===== src/rtl/mem_port_arbiter.sv =====
// mem_port_arbiter: shares one single-port memory between fetch and data ports, data-first with fetch starvation guard and watchdog
module mem_port_arbiter #(
    parameter int ADDR_W       = 32,
    parameter int DATA_W       = 32,
    parameter int STARVE_LIMIT = 4,
    parameter int TIMEOUT      = 16
) (
    input  logic              clk,
    input  logic              rst,
    input  logic              if_req,
    input  logic [ADDR_W-1:0] if_addr,
    output logic [DATA_W-1:0] if_rdata,
    output logic              if_done,
    input  logic              dm_req,
    input  logic              dm_we,
    input  logic [2:0]        dm_size,
    input  logic [ADDR_W-1:0] dm_addr,
    input  logic [DATA_W-1:0] dm_wdata,
    output logic [DATA_W-1:0] dm_rdata,
    output logic              dm_done,
    output logic              mem_req,
    output logic              mem_we,
    output logic [2:0]        mem_size,
    output logic [ADDR_W-1:0] mem_addr,
    output logic [DATA_W-1:0] mem_wdata,
    input  logic [DATA_W-1:0] mem_rdata,
    input  logic              mem_ack,
    output logic              bus_err,
    output logic              busy,
    output logic              owner_d
);
    localparam int SW = $clog2(STARVE_LIMIT + 1);
    localparam int TW = (TIMEOUT > 1) ? $clog2(TIMEOUT) : 1;

    typedef enum logic {IDLE, BUSY} state_t;

    state_t            state_q;
    logic [SW-1:0]     streak_q;
    logic [TW-1:0]     wait_q;
    logic              owner_q;
    logic              req_q;
    logic              we_q;
    logic [2:0]        size_q;
    logic [ADDR_W-1:0] addr_q;
    logic [DATA_W-1:0] wdata_q;
    logic              timeout_hit;
    logic              done;
    logic              gnt_d;

    // Watchdog expiry, completion strobe and the data-wins-unless-starving grant decision
    always_comb begin
        timeout_hit = (TIMEOUT != 0) && (wait_q == TW'(TIMEOUT - 1)) && !mem_ack;
        done        = (state_q == BUSY) && (mem_ack || timeout_hit);
        gnt_d       = dm_req && !(if_req && streak_q == SW'(STARVE_LIMIT));
    end

    assign if_rdata  = mem_rdata;
    assign dm_rdata  = mem_rdata;
    assign if_done   = done && !owner_q;
    assign dm_done   = done && owner_q;
    assign bus_err   = done && timeout_hit;
    assign busy      = (state_q == BUSY);
    assign owner_d   = owner_q;
    assign mem_req   = req_q;
    assign mem_we    = we_q;
    assign mem_size  = size_q;
    assign mem_addr  = addr_q;
    assign mem_wdata = wdata_q;

    // Arbiter FSM: grant from IDLE, wait in BUSY for ack or watchdog, always return through IDLE
    always_ff @(posedge clk or posedge rst) begin
        if (rst) begin
            state_q  <= IDLE;
            streak_q <= '0;
            wait_q   <= '0;
            owner_q  <= 1'b0;
            req_q    <= 1'b0;
            we_q     <= 1'b0;
            size_q   <= 3'b000;
            addr_q   <= '0;
            wdata_q  <= '0;
        end else if (state_q == IDLE) begin
            if (dm_req || if_req) begin
                state_q  <= BUSY;
                req_q    <= 1'b1;
                owner_q  <= gnt_d;
                wait_q   <= '0;
                we_q     <= gnt_d ? dm_we : 1'b0;
                size_q   <= gnt_d ? dm_size : 3'b010;
                addr_q   <= gnt_d ? dm_addr : if_addr;
                wdata_q  <= gnt_d ? dm_wdata : '0;
                streak_q <= !(gnt_d && if_req) ? '0 :
                            (streak_q == SW'(STARVE_LIMIT)) ? streak_q : streak_q + 1'b1;
            end
        end else if (done) begin
            state_q <= IDLE;
            req_q   <= 1'b0;
        end else begin
            wait_q <= wait_q + 1'b1;
        end
    end
endmodule


===== config.mk =====
export PLATFORM = asap7
export DESIGN_NAME = mem_port_arbiter
export DESIGN_NICKNAME = d
export VERILOG_FILES = /design/src/rtl/mem_port_arbiter.sv
export SDC_FILE = /design/constraint.sdc
export NUM_CORES = 1
export LEC_CHECK = 0
export ABC_AREA = 1
export BUFFER_PORTS_ARGS = -buffer_cell BUFx2_ASAP7_75t_R
export CAP_MARGIN = 30
export CORE_ASPECT_RATIO = 1.1
export CORE_MARGIN = 1
export CORE_UTILIZATION = 35
export CORNER = WC
export DETAILED_ROUTE_END_ITERATION = 7
export PLACE_DENSITY = 0.69
export SLEW_MARGIN = 0
export SYNTH_ARGS = -nofsm -noshare
export SYNTH_HDL_FRONTEND = slang
export SYNTH_SLANG_ARGS = --single-unit

===== constraint.sdc =====
# times in ps, capacitances in fF
create_clock -name clk -period 570 [get_ports clk]
set_input_delay 85.5 -clock clk [delete_from_list [all_inputs] [get_ports clk]]
set_output_delay 85.5 -clock clk [all_outputs]
set_load 2 [all_outputs]

==> impl_metrics.env, run 1 <==
export IMPL_ant_nets=0
export IMPL_maxCapViolCount=0
export IMPL_timing_slew_headroom_pct=29.4
export IMPL_cp_end_kind="primary output"
export IMPL_finalMaxSlewViolations=0
export IMPL_ios=275
export IMPL_drive_gt1_share_pct=42.3
export IMPL_worst_pin_slew_ps=226
export IMPL_min_path_type="in -> reg"
export IMPL_drc_errors=0
export IMPL_initial_utilization_pct=35.5
export IMPL_synthFlopType="DFFASRHQNx1"
export IMPL_track_usage_pct=7.00
export IMPL_clk_pin_slew_ps=40
export IMPL_synth_seq_cells=78
export IMPL_fin_nets=816
export IMPL_hpwl_um=1030
export IMPL_p_leak_uw=0.723
export IMPL_diodes=0
export IMPL_worst_clock_skew_ps=6.99
export IMPL_core_sq_um=180
export IMPL_holdPathStages=2
export IMPL_areaGrowthSynthToFinish_pct=24.1
export IMPL_synth_area_sq_um=63.7
export IMPL_fin_ws_ps=61.0
export IMPL_rows=52
export IMPL_ff2ff_path_depth=5
export IMPL_rsz0062_at_grt="no"
export IMPL_grt_pass1_wl_um=2140
export IMPL_preCtsSetupSlack_ps=163
export IMPL_p_per_area_nw_per_um2=6720
export IMPL_ir_drop_mv=1.41
export IMPL_fin_crit_sh_pct=89.3
export IMPL_cts_root_buf="BUFx4"
export IMPL_io_buffer_count=178
export IMPL_finalSetupTns_ps=0
export IMPL_vias=4525
export IMPL_async_flop_share_pct=100
export IMPL_synthCells=491
export IMPL_cts_buffers=9
export IMPL_gp_congestion=0.537
export IMPL_fin_crit_ps=509
export IMPL_totalWireLength_um=1370
export IMPL_cts_setup_buffers=0
export IMPL_avgSynthCellArea_sq_um=0.130
export IMPL_fmax_mhz=1960
export IMPL_clockBufferDepth=2
export IMPL_fillers=984
export IMPL_die_y_um=16.2
export IMPL_postCtsResizedCells=0
export IMPL_dieWidth_um=14.9
export IMPL_htreeDepth=3
export IMPL_worstPathMaxFanout=5
export IMPL_first_global_vias=4356
export IMPL_holdBufCountCts=0
export IMPL_cts_sinks=78
export IMPL_clock_latency_ps=94
export IMPL_die_area_sq_um=240
export IMPL_worstPathArrival_ps=424
export IMPL_drtPass1Iterations=4
export IMPL_status="finished clean"
export IMPL_routed_via_density=5.74
export IMPL_r2r_slack_ps=162
export IMPL_crit_type="reg -> out"
export IMPL_wl_per_cell_um=1.74
export IMPL_cp_start_kind="flop"
export IMPL_grt_max_degree=45
export IMPL_hold_viol_final=0
export IMPL_required_ps=485
export IMPL_cts_tree="built"
export IMPL_yosysWarnings=1
export IMPL_ys_types=23
export IMPL_ys_seq_area_share_pct=46.4
export IMPL_grt_overflow_total=0
export IMPL_first_iter_violations=122
export IMPL_finalSetupViolations=0
## flip-flops by register name, summed over array words and instances, names as in the netlist, 3 cells and up
register and count:
streak_q 3, mem_addr 32, mem_size 3, wait_q 4
mem_wdata 32
## path summary, 6_finish.rpt
kind | from | to
setup / recovery | wait_q[0] | if_done
hold / removal | dm_wdata[4] | mem_wdata[4]
setup reg to reg | streak_q[0] | mem_addr[29]
hold reg to reg | mem_size[1] | mem_size[1]
max in group asynchronous | rst | mem_addr[20]
min in group asynchronous | rst | mem_wdata[6]
## cells by family (layout without fill, tap and decap cells)
group / count (synthesis) / after routing / share of synthesized area, %
other cells: 1 / 78 / 0.0686
flops: 78 / 78 / 46.4
simple gates: 129 / 129 / 17.9
compound gates: 114 / 114 / 19.4
xor+xnor: 2 / 2 / 0.503
buf+inv: 167 / 283 / 15.7
## metal layers
metal	share of wire, %	vias up	GRT usage, %	routed length (um)
M3	46	261	13.5	633
M2	34	2302	13.5	467
M6	0.44	0	0.365	6
M4	6.4	204	2.07	88
M1	-	1725	-	-
M7	0	-	0	0
M5	13	33	5.41	174
## report_power, final
group / switching (uW) / internal (uW)
sequential: 22.6 / 181
combinational: 127 / 118
clock: 45.3 / 36.9
## placed cells by master (no fill, tap or decap), drive strengths merged
cell type and instances:
AND2 71, AND3 2, AO21 37, AOI21 70, AOI22 1, BUF 196, DFFASRHQN 78, INV 87
NAND2 41, NAND3 1, NOR2 13, OA21 2, OAI21 3, OAI22 1, OR2 1, TIEHI 78
XOR2 2
## synth_stat cells (2+ instances only)
library cell / number / share of area [%]
AND2x2: 71 / 9.7
AND3x1: 2 / 0.27
AO21x1: 27 / 3.7
AO21x2: 10 / 1.6
AOI21x1: 70 / 13
BUFx2: 79 / 9.0
BUFx3: 2 / 0.27
BUFx6f: 2 / 0.46
DFFASRHQNx1: 78 / 46
INVx1: 82 / 5.6
NAND2x1: 41 / 5.6
NOR2x1: 12 / 1.6
OA21x2: 2 / 0.32
OAI21x1: 3 / 0.55
XOR2x2: 2 / 0.50
## per-stage QoR
step	hold WS, ps	cell area [sq um]	utilization, %	total power (uW)	instances
after floorplan	80.3	67.1	-	392	568
after global placement	83.5	77.4	43.1	455	772
after detailed placement	85.7	77.4	43.1	455	772
after CTS	11.1	79.1	44.0	537	788
after global routing	5.32	79.1	44.0	555	788
final	13.3	79.1	44.0	531	788
## area by class of cell
cell class              count  area [sq um]  share of cell area [%]
clock buffers              12          1.37                    1.73
flip-flops and latches     78          29.6                    37.4
well taps                 104          3.03                    3.83
tie cells                  78          3.41                    4.31
multi-input cells         245          24.1                    30.5
repair buffers            184          13.5                    17.1
inverters                  83          3.67                    4.65
clock inverters             4         0.350                   0.442
## worst max-delay path: stages (launching register included)
cell,delay (ps)
DFFASRHQNx1,113
NOR2x1,52
NAND2x1,39
INVx1,17
OA21x2,44
AND2x2,33
BUFx2,32
Note: power is estimated with default switching activity, not from simulation.
==> run 2: changes to the inputs <==
==> constraint.sdc (replaced) <==
# times in ps, capacitances in fF
create_clock -name clk -period 580 [get_ports clk]
set_input_delay 87 -clock clk [delete_from_list [all_inputs] [get_ports clk]]
set_output_delay 87 -clock clk [all_outputs]
set_load 2 [all_outputs]
==> run 2 against run 1 <==
Compared with the run above: clock skew down 1.7 ps; flip-flop and latch count stayed put; first-iteration DRC count decreased by 21%; routed wire length shrank 1.7%; worst hold slack better by 3.6 ps; critical path depth stayed put; sequential power hardly changed; global-route usage hardly changed; highest routed layer unchanged.
==> impl_metrics.env, run 2 (same netlist as run 1, synthesis figures left out) <==
export IMPL_maxCapViolCount=0
export IMPL_hold_viol_final=0
export IMPL_initial_utilization_pct=35.5
export IMPL_holdBufCountCts=0
export IMPL_required_ps=493
export IMPL_first_global_vias=4337
export IMPL_gp_congestion=0.548
export IMPL_slowest_stage="DFFASRHQNx1"
export IMPL_p_leak_uw=0.724
export IMPL_cts_setup_buffers=0
export IMPL_htreeDepth=3
export IMPL_cp_start_kind="flop"
export IMPL_io_buffer_count=178
export IMPL_diodes=0
export IMPL_crit_type="reg -> out"
export IMPL_die_y_um=16.2
export IMPL_finalSetupViolations=0
export IMPL_grt_pass1_wl_um=2150
export IMPL_postCtsResizedCells=0
export IMPL_r2r_start="streak_q[0]"
export IMPL_finalSetupTns_ps=0
export IMPL_status="finished clean"
export IMPL_clk_pin_slew_ps=38
export IMPL_die_area_sq_um=240
export IMPL_fin_nets=816
export IMPL_core_sq_um=180
export IMPL_fin_ws_ps=70.5
export IMPL_hpwl_um=1030
export IMPL_hp_start="dm_size[0]"
export IMPL_p_per_area_nw_per_um2=6610
export IMPL_wl_per_cell_um=1.71
export IMPL_grt_overflow_total=0
export IMPL_dieWidth_um=14.9
export IMPL_fmax_mhz=1960
export IMPL_cpPeakStageDelay_ps=113
export IMPL_drtPass1Iterations=4
export IMPL_finalPower_uw=523
export IMPL_cts_buffers=9
export IMPL_min_path_type="in -> reg"
export IMPL_cts_sinks=78
export IMPL_drc_errors=0
export IMPL_drive_gt1_share_pct=42.2
export IMPL_crit_chain="NOR2x1 -> NAND2x1 -> INVx1 -> OA21x2 -> AND2x2 -> BUFx2"
export IMPL_cp_end_kind="primary output"
export IMPL_vias=4449
export IMPL_track_usage_pct=6.98
export IMPL_finalMaxSlewViolations=0
export IMPL_fin_crit_ps=510
export IMPL_clockBufferDepth=2
export IMPL_ant_nets=0
export IMPL_worstPathMaxFanout=5
export IMPL_fillers=952
export IMPL_rsz0062_at_grt="no"
export IMPL_startpoint="wait_q[0]"
export IMPL_worst_pin_slew_ps=233
export IMPL_ir_drop_mv=1.51
export IMPL_final_cell_mix="BUFx2, INVx1, DFFASRHQNx1, TIEHIx1, AND2x2"
export IMPL_rows=52
export IMPL_worstPathArrival_ps=423
export IMPL_cts_tree="built"
export IMPL_ios=275
export IMPL_fin_crit_sh_pct=87.9
export IMPL_totalWireLength_um=1350
export IMPL_timing_slew_headroom_pct=27.1
export IMPL_areaGrowthSynthToFinish_pct=24.1
export IMPL_clock_latency_ps=91
export IMPL_cts_root_buf="BUFx4"
export IMPL_first_iter_violations=96
export IMPL_final_common_cell="BUFx2"
export IMPL_worst_clock_skew_ps=5.26
export IMPL_grt_max_degree=52
export IMPL_preCtsSetupSlack_ps=171
export IMPL_routed_via_density=5.65
[run 2: cell count changes in the layout (fill, tap and decap cells not counted), sizes merged]
cell	before	now
INV	87	85
BUF	196	197
[run 2: worst paths after layout]
| path | to | slack (ps) | cells past startpoint |
|---|---|---|---|
| max reg2reg | mem_addr[29] | 181 | 5 |
| min in group asynchronous | mem_wdata[6] | 46 | 2 |
| min | mem_size[0] | 17 | 2 |
| max in group asynchronous | mem_addr[12] | 383 | 3 |
| min reg2reg | mem_size[1] | 85 | 1 |
| max | if_done | 70 | 6 |
[run 2: area by class of cell]
type / count / area, sq um / area share [%]
sequential: 78 / 29.6 / 37.4
multi-input combinational: 245 / 24.1 / 30.5
timing repair buffer: 184 / 13.6 / 17.2
inverter: 83 / 3.67 / 4.64
tie: 78 / 3.41 / 4.31
tap: 104 / 3.03 / 3.83
clock buffer: 13 / 1.55 / 1.95
clock inverter: 2 / 0.175 / 0.221
[run 2: layer usage]
metal / track usage (%) / wire length (um)
M2: 13.4 / 451
M3: 13.4 / 627
M4: 1.83 / 84
M5: 5.77 / 176
M6: 0.365 / 6
M7: 0 / 0
[run 2: power by group]
| part | internal (uW) | switching, uW |
|---|---|---|
| logic | 115 | 125 |
| clock network | 39.3 | 42.2 |
| registers | 178 | 22.2 |
[run 2: critical path, delay by kind of cell (launching register included)]
family | cells | cell delay [ps]
compound gates | 1 | 44
buf+inv | 2 | 49
simple gates | 3 | 124
flops | 1 | 113
[run 2: metrics by stage]
stage               utilization (%)  cells  hold slack (ps)  cell area (sq um)
finish                         44.0    787             16.9               79.1
global route                   44.0    787             6.17               79.1
CTS                            44.0    787             13.0               79.1
detailed placement             43.1    772             86.7               77.4
global placement               43.1    772             85.9               77.4
floorplan                         -    568             80.3               67.1
==> run 3: changes to the inputs <==
==> constraint.sdc (replaced) <==
# times in ps, capacitances in fF
create_clock -name clk -period 530 [get_ports clk]
set_input_delay 79.5 -clock clk [delete_from_list [all_inputs] [get_ports clk]]
set_output_delay 79.5 -clock clk [all_outputs]
set_load 2 [all_outputs]
==> run 3 against run 2 <==
Compared with the run above: utilization increased by 0.26 points; sequential power increased by 9%; first-iteration DRC count fell by 28%; register-to-register slack worse by 51 ps; largest cell class unchanged; critical endpoint unchanged.
==> impl_metrics.env, run 3 (same netlist as run 1, synthesis figures left out) <==
export IMPL_final_common_cell="BUFx2"
export IMPL_worstPathArrival_ps=426
export IMPL_htreeDepth=3
export IMPL_first_global_vias=4464
export IMPL_cts_buffers=9
export IMPL_hp_start="dm_wdata[31]"
export IMPL_io_buffer_count=178
export IMPL_dieWidth_um=14.9
export IMPL_wl_m3_um=632
export IMPL_grt_overflow_total=0
export IMPL_fin_ws_ps=24.5
export IMPL_startpoint="wait_q[0]"
export IMPL_final_cell_mix="BUFx2, INVx1, DFFASRHQNx1, TIEHIx1, AND2x2"
export IMPL_maxCapViolCount=0
export IMPL_fmax_mhz=1980
export IMPL_cts_root_buf="BUFx4"
export IMPL_die_area_sq_um=240
export IMPL_ios=275
export IMPL_required_ps=451
export IMPL_wl_m4_um=95
export IMPL_die_y_um=16.2
export IMPL_worst_pin_slew_ps=211
export IMPL_totalWireLength_um=1360
export IMPL_holdPathStages=2
export IMPL_final_area_sq_um=79.6
export IMPL_crit_type="reg -> out"
export IMPL_finalSetupTns_ps=0
export IMPL_fin_crit_sh_pct=95.4
export IMPL_timing_slew_headroom_pct=34.0
export IMPL_vias=4501
export IMPL_routed_via_density=5.69
export IMPL_r2r_start="busy"
export IMPL_hold_viol_final=0
export IMPL_gp_congestion=0.552
export IMPL_diodes=0
export IMPL_core_sq_um=180
export IMPL_preCtsSetupSlack_ps=126
export IMPL_slowest_stage="DFFASRHQNx1"
export IMPL_worstPathMaxFanout=5
export IMPL_postCtsResizedCells=0
export IMPL_status="finished clean"
export IMPL_track_usage_pct=7.11
export IMPL_first_iter_violations=69
export IMPL_drive_gt1_share_pct=42.5
export IMPL_clockBufferDepth=2
export IMPL_cts_sinks=78
export IMPL_placed_area_sq_um=77.7
export IMPL_grt_pass1_wl_um=2180
export IMPL_fin_crit_ps=505
export IMPL_cp_start_kind="flop"
export IMPL_areaGrowthSynthToFinish_pct=24.9
export IMPL_rsz0062_at_grt="no"
export IMPL_clock_latency_ps=93
export IMPL_grt_max_degree=63
export IMPL_p_per_area_nw_per_um2=7230
export IMPL_hpwl_um=1050
export IMPL_clk_pin_slew_ps=38
export IMPL_cp_end_kind="primary output"
export IMPL_drc_errors=0
export IMPL_ir_drop_mv=1.64
export IMPL_wl_per_cell_um=1.72
export IMPL_ant_nets=0
export IMPL_cpPeakStageDelay_ps=116
export IMPL_rows=52
export IMPL_worst_clock_skew_ps=6.08
export IMPL_drtPass1Iterations=4
export IMPL_cts_tree="built"
export IMPL_p_leak_uw=0.732
export IMPL_crit_chain="NOR2x1 -> NAND2x1 -> INVx1 -> OA21x2 -> AND2x2 -> BUFx2"
export IMPL_finalMaxSlewViolations=0
export IMPL_finalSetupViolations=0
export IMPL_ff2ff_path_depth=5
export IMPL_initial_utilization_pct=35.5
export IMPL_routedLengthm2_um=455
export IMPL_fin_nets=819
export IMPL_min_path_type="in -> reg"
[run 3: power by group]
part,total [uW],switching (uW),internal (uW)
registers,220,25.0,195
clock network,91.8,48.9,42.8
logic,264,136,127
[run 3: through the flow]
stage	total power (uW)	instances	utilization (%)	hold WS, ps
after floorplan	422	568	-	80.3
after global routing	601	791	44.3	0.834
after global placement	490	774	43.2	83.8
after CTS	582	790	44.2	5.72
after detailed placement	490	774	43.2	85.7
final	575	791	44.3	9.16
[run 3: worst paths after layout]
kind	slack (ps)	to
hold / removal	9	mem_wdata[31]
setup reg to reg	130	streak_q[1]
hold reg to reg	85	mem_size[1]
max in group asynchronous	348	mem_wdata[0]
min in group asynchronous	22	mem_wdata[5]
setup / recovery	25	if_done
[run 3: metal layers]
| metal | track usage, % | part of all wire, % |
|---|---|---|
| M7 | 0 | 0 |
| M6 | 0.365 | 0.44 |
| M5 | 5.56 | 13 |
| M4 | 2.33 | 7.0 |
| M3 | 13.4 | 46 |
| M2 | 13.9 | 33 |
[run 3: worst max-delay path: cells and delay by family (launching register included)]
family | cells | cell delay (ps)
AND/OR/NAND/NOR | 3 | 125
flip-flops | 1 | 116
buffers and inverters | 2 | 49
AO/OA/AOI/OAI | 1 | 43
[run 3: repair_timing]
item | CTS | global route
setup buffers | 0 | 0
hold endpoints to repair | 0 | 1
hold buffers | 0 | 1
setup endpoints to repair | 0 | 0
[run 3: area by class of cell]
class,instances,area (sq um)
fillers,1007,100
flip-flops and latches,78,29.6
multi-input cells,245,24.1
repair buffers,187,14.0
inverters,83,3.67
tie cells,78,3.41
well taps,104,3.03
clock buffers,12,1.47
clock inverters,4,0.335
